**src/rtl/writeback_stage_pkg.sv**
```systemverilog
// Shared pipeline definitions for the execute/writeback boundary.
//   - alu_op_t   : ALU operation encodings used by the execute stage
//   - EX_WB      : EX->WB stage register contents
//   - wb_state_t : writeback load-arbitration FSM states
package writeback_stage_pkg;

  localparam int XLEN    = 32;
  localparam int NREGS   = 32;
  localparam int RADDR_W = 5;

  typedef enum logic [3:0] {
    ALU_ADD  = 4'd0,
    ALU_SUB  = 4'd1,
    ALU_AND  = 4'd2,
    ALU_OR   = 4'd3,
    ALU_XOR  = 4'd4,
    ALU_SLL  = 4'd5,
    ALU_SRL  = 4'd6,
    ALU_SRA  = 4'd7,
    ALU_SLT  = 4'd8,
    ALU_SLTU = 4'd9
  } alu_op_t;

  // EX->WB pipeline register
  typedef struct packed {
    logic [XLEN-1:0]    alu_result;
    logic               alu_result_ready;
    logic [RADDR_W-1:0] reg_wr_addr;
    logic               rd_wr_en;
    logic               do_not_execute;
  } EX_WB;

  // IDLE: no pending load. HOLD: a load lost arbitration to the ALU and
  // is parked in the hold buffer until the write port is free.
  typedef enum logic {
    IDLE = 1'b0,
    HOLD = 1'b1
  } wb_state_t;

endpackage

```
**src/rtl/writeback_stage_regfile_2r1w.sv**
```systemverilog
// regfile_2r1w: 32x32 register file, one write port, two combinational
// read ports with forwarding of values that commit at the next edge.
// Ports:
//   clk, reset                 clock, synchronous active-high clear
//   we/waddr/wdata             write port (commits at posedge)
//   byp_alu_*                  this cycle's ALU write (highest forward prio)
//   byp_hold_*                 occupied hold buffer
//   byp_ld_*                   this cycle's direct load commit
//   rs1_addr/rs2_addr          read addresses
//   rs1_data/rs2_data          read data (x0 always 0)
module regfile_2r1w
  import writeback_stage_pkg::*;
(
  input  logic               clk,
  input  logic               reset,
  input  logic               we,
  input  logic [RADDR_W-1:0] waddr,
  input  logic [XLEN-1:0]    wdata,
  input  logic               byp_alu_valid,
  input  logic [RADDR_W-1:0] byp_alu_addr,
  input  logic [XLEN-1:0]    byp_alu_data,
  input  logic               byp_hold_valid,
  input  logic [RADDR_W-1:0] byp_hold_addr,
  input  logic [XLEN-1:0]    byp_hold_data,
  input  logic               byp_ld_valid,
  input  logic [RADDR_W-1:0] byp_ld_addr,
  input  logic [XLEN-1:0]    byp_ld_data,
  input  logic [RADDR_W-1:0] rs1_addr,
  input  logic [RADDR_W-1:0] rs2_addr,
  output logic [XLEN-1:0]    rs1_data,
  output logic [XLEN-1:0]    rs2_data
);

  // Built from flops rather than block RAM: every entry must clear on
  // reset and reads are zero latency.
  logic [XLEN-1:0] mem_q [NREGS];
  logic [XLEN-1:0] mem_d [NREGS];

  always_comb begin
    mem_d = mem_q;
    if (we && (waddr != '0)) begin
      mem_d[waddr] = wdata;
    end
  end

  always_ff @(posedge clk) begin
    if (reset) begin
      for (int i = 0; i < NREGS; i++) begin
        mem_q[i] <= '0;
      end
    end else begin
      mem_q <= mem_d;
    end
  end

  // Two identical read ports; forwarding order reflects write age:
  // ALU (newest) beats the parked load, which beats a direct load.
  for (genvar gi = 0; gi < 2; gi++) begin : g_rd
    logic [RADDR_W-1:0] addr;
    logic [XLEN-1:0]    data;

    assign addr = (gi == 0) ? rs1_addr : rs2_addr;

    always_comb begin
      data = mem_q[addr];
      if (addr == '0) begin
        data = '0;
      end else if (byp_alu_valid && (byp_alu_addr == addr)) begin
        data = byp_alu_data;
      end else if (byp_hold_valid && (byp_hold_addr == addr)) begin
        data = byp_hold_data;
      end else if (byp_ld_valid && (byp_ld_addr == addr)) begin
        data = byp_ld_data;
      end
    end
  end

  assign rs1_data = g_rd[0].data;
  assign rs2_data = g_rd[1].data;

endmodule

```
**src/rtl/writeback_stage.sv**
```systemverilog
// writeback_stage: arbitrates the single register-file write port between
// ALU results and load returns, parks a colliding load in a one-entry
// hold buffer, and counts committed writes.
// Ports:
//   clk, reset                    clock, synchronous active-high reset
//   ex_wb_r                       EX->WB register (ALU result + control)
//   ld_valid/ld_addr/ld_data      load write request
//   ld_ready                      load accepted this cycle (= ~wb_busy)
//   rs1_addr/rs2_addr             operand read addresses
//   alu_reg_input_a/_b            forwarded operands to the ALU stage
//   wb_busy                       hold buffer occupied
//   retired_count                 committed register writes (wraps)
module writeback_stage
  import writeback_stage_pkg::*;
(
  input  logic               clk,
  input  logic               reset,
  input  EX_WB               ex_wb_r,
  input  logic               ld_valid,
  input  logic [RADDR_W-1:0] ld_addr,
  input  logic [XLEN-1:0]    ld_data,
  output logic               ld_ready,
  input  logic [RADDR_W-1:0] rs1_addr,
  input  logic [RADDR_W-1:0] rs2_addr,
  output logic [XLEN-1:0]    alu_reg_input_a,
  output logic [XLEN-1:0]    alu_reg_input_b,
  output logic               wb_busy,
  output logic [XLEN-1:0]    retired_count
);

  wb_state_t          state_q, state_d;
  logic [RADDR_W-1:0] hold_addr_q, hold_addr_d;
  logic [XLEN-1:0]    hold_data_q, hold_data_d;
  logic [XLEN-1:0]    retired_count_q, retired_count_d;

  logic               alu_wr;
  logic               ld_accept;
  logic               ld_live;
  logic               ld_direct;
  logic               drain;
  logic               wr_en;
  logic [RADDR_W-1:0] wr_addr;
  logic [XLEN-1:0]    wr_data;

  assign wb_busy  = (state_q == HOLD);
  assign ld_ready = ~wb_busy;

  always_comb begin
    // Gated by reset so nothing is forwarded while state is being cleared.
    alu_wr    = ~reset & ex_wb_r.alu_result_ready & ex_wb_r.rd_wr_en &
                ~ex_wb_r.do_not_execute & (ex_wb_r.reg_wr_addr != '0);
    ld_accept = ld_valid & ld_ready;
    // Loads to x0 are accepted but have no effect.
    ld_live   = ld_accept & ~reset & (ld_addr != '0);

    state_d     = state_q;
    hold_addr_d = hold_addr_q;
    hold_data_d = hold_data_q;
    ld_direct   = 1'b0;
    drain       = 1'b0;

    case (state_q)
      IDLE: begin
        if (ld_live) begin
          if (alu_wr) begin
            hold_addr_d = ld_addr;
            hold_data_d = ld_data;
            state_d     = HOLD;
          end else begin
            ld_direct = 1'b1;
          end
        end
      end
      HOLD: begin
        if (!alu_wr) begin
          drain   = 1'b1;
          state_d = IDLE;
        end else if (ex_wb_r.reg_wr_addr == hold_addr_q) begin
          // The ALU result is younger than the parked load; drop the load.
          state_d = IDLE;
        end
      end
      default: state_d = IDLE;
    endcase

    // ALU always owns the port; the other two sources are exclusive with it.
    wr_en   = alu_wr | ld_direct | drain;
    wr_addr = hold_addr_q;
    wr_data = hold_data_q;
    if (alu_wr) begin
      wr_addr = ex_wb_r.reg_wr_addr;
      wr_data = ex_wb_r.alu_result;
    end else if (ld_direct) begin
      wr_addr = ld_addr;
      wr_data = ld_data;
    end

    retired_count_d = retired_count_q + {{(XLEN-1){1'b0}}, wr_en};
  end

  always_ff @(posedge clk) begin
    if (reset) begin
      state_q         <= IDLE;
      hold_addr_q     <= '0;
      hold_data_q     <= '0;
      retired_count_q <= '0;
    end else begin
      state_q         <= state_d;
      hold_addr_q     <= hold_addr_d;
      hold_data_q     <= hold_data_d;
      retired_count_q <= retired_count_d;
    end
  end

  assign retired_count = retired_count_q;

  regfile_2r1w u_regfile (
    .clk            (clk),
    .reset          (reset),
    .we             (wr_en),
    .waddr          (wr_addr),
    .wdata          (wr_data),
    .byp_alu_valid  (alu_wr),
    .byp_alu_addr   (ex_wb_r.reg_wr_addr),
    .byp_alu_data   (ex_wb_r.alu_result),
    .byp_hold_valid (wb_busy),
    .byp_hold_addr  (hold_addr_q),
    .byp_hold_data  (hold_data_q),
    .byp_ld_valid   (ld_direct),
    .byp_ld_addr    (ld_addr),
    .byp_ld_data    (ld_data),
    .rs1_addr       (rs1_addr),
    .rs2_addr       (rs2_addr),
    .rs1_data       (alu_reg_input_a),
    .rs2_data       (alu_reg_input_b)
  );

endmodule
```
**config.mk**
```make
export PLATFORM = asap7
export DESIGN_NAME = writeback_stage
export DESIGN_NICKNAME = d
export VERILOG_FILES = /design/src/rtl/writeback_stage_pkg.sv /design/src/rtl/writeback_stage_regfile_2r1w.sv /design/src/rtl/writeback_stage.sv
export SDC_FILE = /design/constraint.sdc
export NUM_CORES = 2
export LEC_CHECK = 0
export BUFFER_PORTS_ARGS = -buffer_cell BUFx4_ASAP7_75t_R
export CAP_MARGIN = 40
export CORE_MARGIN = 1
export CORE_UTILIZATION = 30
export CORNER = TC
export CTS_CLUSTER_SIZE = 8
export DETAILED_ROUTE_END_ITERATION = 12
export SLEW_MARGIN = 20
export SYNTH_ARGS = -nofsm -noshare
export SYNTH_HDL_FRONTEND = slang
export SYNTH_SLANG_ARGS = --single-unit
```
**constraint.sdc**
```tcl
# times in ps, capacitances in fF
create_clock -name clk -period 1170 [get_ports clk]
set_clock_uncertainty 15 [all_clocks]
set_input_delay 58.5 -clock clk [delete_from_list [all_inputs] [get_ports clk]]
set_output_delay 58.5 -clock clk [all_outputs]
set_load 10 [all_outputs]
```
==> results.yml <==
outcome:
  status: "finished, violations left"
  failed_checks: "slew limit"
yosys:
  syn_area_um2: 963
  synth-compound-area-share: 0.393
  synth_comb_area_leader: "compound AO/OA/AOI/OAI gates"
  yosys_warnings: 1
  avgSynthCellArea_um2: 0.122
  synth-xor-area-share: 0.00750
  synthArstFlopShare: 0
  ys_seq_area_frac: 0.322
  ys_ff_latch: 1062
  ys.flop_type: "DFFHQNx1"
  synth_fa_ha_area_frac: 0
  synthCells: 7895
  synthSimpleGateAreaFrac: 0.187
  ys_types: 40
  syn_nets: 7985
routing:
  vias: 83200
  drtPass1Iterations: 7
  totalWireLength_mm: 35.8
  route.detailed.wl_per_inst_um: 4.30
  drtIter0Drc: 2316
  drtAntennaViolNets: 0
  viasPerCell: 9.99
  drc: 0
timing:
  rsz0062_at_grt: "false"
  hold_violations: 0
  slew_viol_final: 17
  worst_slew_margin_rel: -0.0251
  setup_viol: 0
  fmax_ghz: 1.13
  timing.hold.ws_ps: 19.3
  fin_tns_setup_ps: 0
  fin_crit_ps: 884
  post-route-period-util: 0.756
  tightestPinTransition_ps: 328
worst_setup_path:
  crit_fanout: 50
  r2r_start: "wb_busy$_SDFF_PP0_"
  path_class: "input pin to primary output"
  crit_required_ps: 1097
  endpoint_kind: "primary output"
  cp-start-kind: "input pin"
  startpoint: "rs2_addr[1]"
  worstPathArrival_ps: 811
clocking:
  cts_sinks: 1062
  cts.clk_slew.worst_paths_ps: 11
  h-tree-depth: 4
  clock_latency_ps: 119
  tritoncts: "built"
  clockBufferDepth: 4
  cts_root_buf: "BUFx16f"
  cts-buffers-inserted: 158
global_routing:
  grt_overflow: 0
  grt_pass1_vias: 67500
  grt_pass1_wl_mm: 48.3
  track_usage: 0.119
  grt_max_degree: 162
final_layout:
  final_layout_size_suffix_gt1_frac: 0.334
  final_cells: 8328
  fin_nets: 7784
  antenna_cells: 0
  final_cell_mix: "DFFHQNx1 (1062), OAI21x1 (844), AO21x1 (798), OA21x2 (691), NAND2x1 (609)"
  final_common_cell: "DFFHQNx1"
  area_growth_pct: 8.28
hold_path:
  hold_path_class: "input pin to register"
  hold_start: "ex_wb_r[13]"
placement:
  dp.cells: 8020
  gp_congestion: 0.617
  portBuffers: 187
  dp_hpwl_mm: 21.0
die:
  die_area_mm2: 0.00344
  ioPinCount: 188
  initial_utilization: 0.302
  die_h_um: 58.7
  die_w_um: 58.7
  core-area_mm2: 0.00319
  num_rows: 209
pwr:
  p_leak_nw: 1050
  vdd_drop_max_v: 0.00148
  p_per_area_mw_per_mm2: 3320
run:
  cap_viol_max_count: 0
==> worst max-delay path, stage by stage <==
cell      delay [ps]
BUFx4             52
INVx3             87
AND2x2           102
BUFx10            56
BUFx24            50
AOI221x1          59
AO32x1            48
OA211x2           43
OA211x2           36
AO21x1            22
BUFx4             36
==> state kept, by name (all words and copies together), names as in the netlist <==
name / cells
hold_data_q: 32
hold_addr_q: 5
retired_count: 32
u_regfile.mem_q: 992
wb_busy: 1
==> metal layers <==
metal | share of wire | vias up | wire (um) | global-route usage
M7 | 0.00036 | - | 13 | 0.000401
M6 | 0.0037 | 4 | 133 | 0.00351
M4 | 0.18 | 915 | 6330 | 0.0598
M1 | - | 27500 | - | -
M3 | 0.46 | 8359 | 16500 | 0.233
M5 | 0.029 | 47 | 1040 | 0.0229
M2 | 0.33 | 46400 | 11800 | 0.263
==> logic make-up (layout without fill, tap and decap cells) <==
family,count (synthesis),after routing
xor+xnor,45,45
compound gates,3417,3417
buf+inv,1346,1150
flops,1062,1062
simple gates,2025,2025
==> what timing repair did <==
item	4_1_cts	5_1_grt
hold endpoints to repair	101	0
gates resized for setup	0	0
setup buffers	0	0
hold buffers	124	0
==> cells in the mapped netlist, types with 38 or more instances <==
cell type,n,area [um^2]
AND2x2,477,41.7
AND3x1,106,9.27
AND4x1,38,3.88
AO21x1,798,69.8
AO221x1,145,21.1
AOI21x1,94,11.0
AOI221x1,42,8.57
AOI22x1,120,17.5
BUFx2,803,58.5
DFFHQNx1,1062,310
INVx1,476,20.8
NAND2x1,609,53.3
NOR2x1,89,7.79
OA211x2,596,69.5
OA21x2,691,70.5
OAI21x1,844,98.4
OR2x2,43,3.76
OR3x1,598,52.3
==> path summary, 6_finish.rpt <==
kind,slack [ps],depth (start not counted),to
setup / recovery,286,11,alu_reg_input_b[3]
hold / removal,19,4,u_regfile.mem_q[933]$_SDFFE_PP0P_
setup reg to reg,564,8,u_regfile.mem_q[16]$_SDFFE_PP0P_
hold reg to reg,52,2,u_regfile.mem_q[208]$_SDFFE_PP0P_
==> report_power, final <==
| part | internal, mW | switching (mW) | leakage, nW |
|---|---|---|---|
| Combinational | 0.200 | 0.294 | 704 |
| Sequential | 1.11 | 0.00896 | 233 |
| Clock | 1.34 | 0.505 | 114 |
| Total | 2.65 | 0.808 | 1050 |
==> per-stage QoR <==
step / utilization / setup slack (ps) / power (mW) / area [um^2]
6_report: 0.326 / 286 / 3.46 / 1040
5_1_grt: 0.326 / 314 / 3.51 / 1040
4_1_cts: 0.324 / 380 / 3.44 / 1040
3_5_place_dp: 0.300 / 381 / 1.61 / 958
3_3_place_gp: 0.297 / 351 / 1.61 / 949
2_1_floorplan: - / 658 / 1.51 / 963
==> layout make-up <==
| type | instances | area (um^2) |
|---|---|---|
| Clock buffer | 164 | 69.4 |
| Clock inverter | 1 | 0.146 |
| Fill cell | 13700 | 2150 |
| Inverter | 476 | 21.1 |
| Multi-Input combinational cell | 5487 | 566 |
| Sequential cell | 1062 | 310 |
| Tap cell | 629 | 18.3 |
| Timing Repair Buffer | 509 | 58.4 |
(Power assumes the default switching activity.)
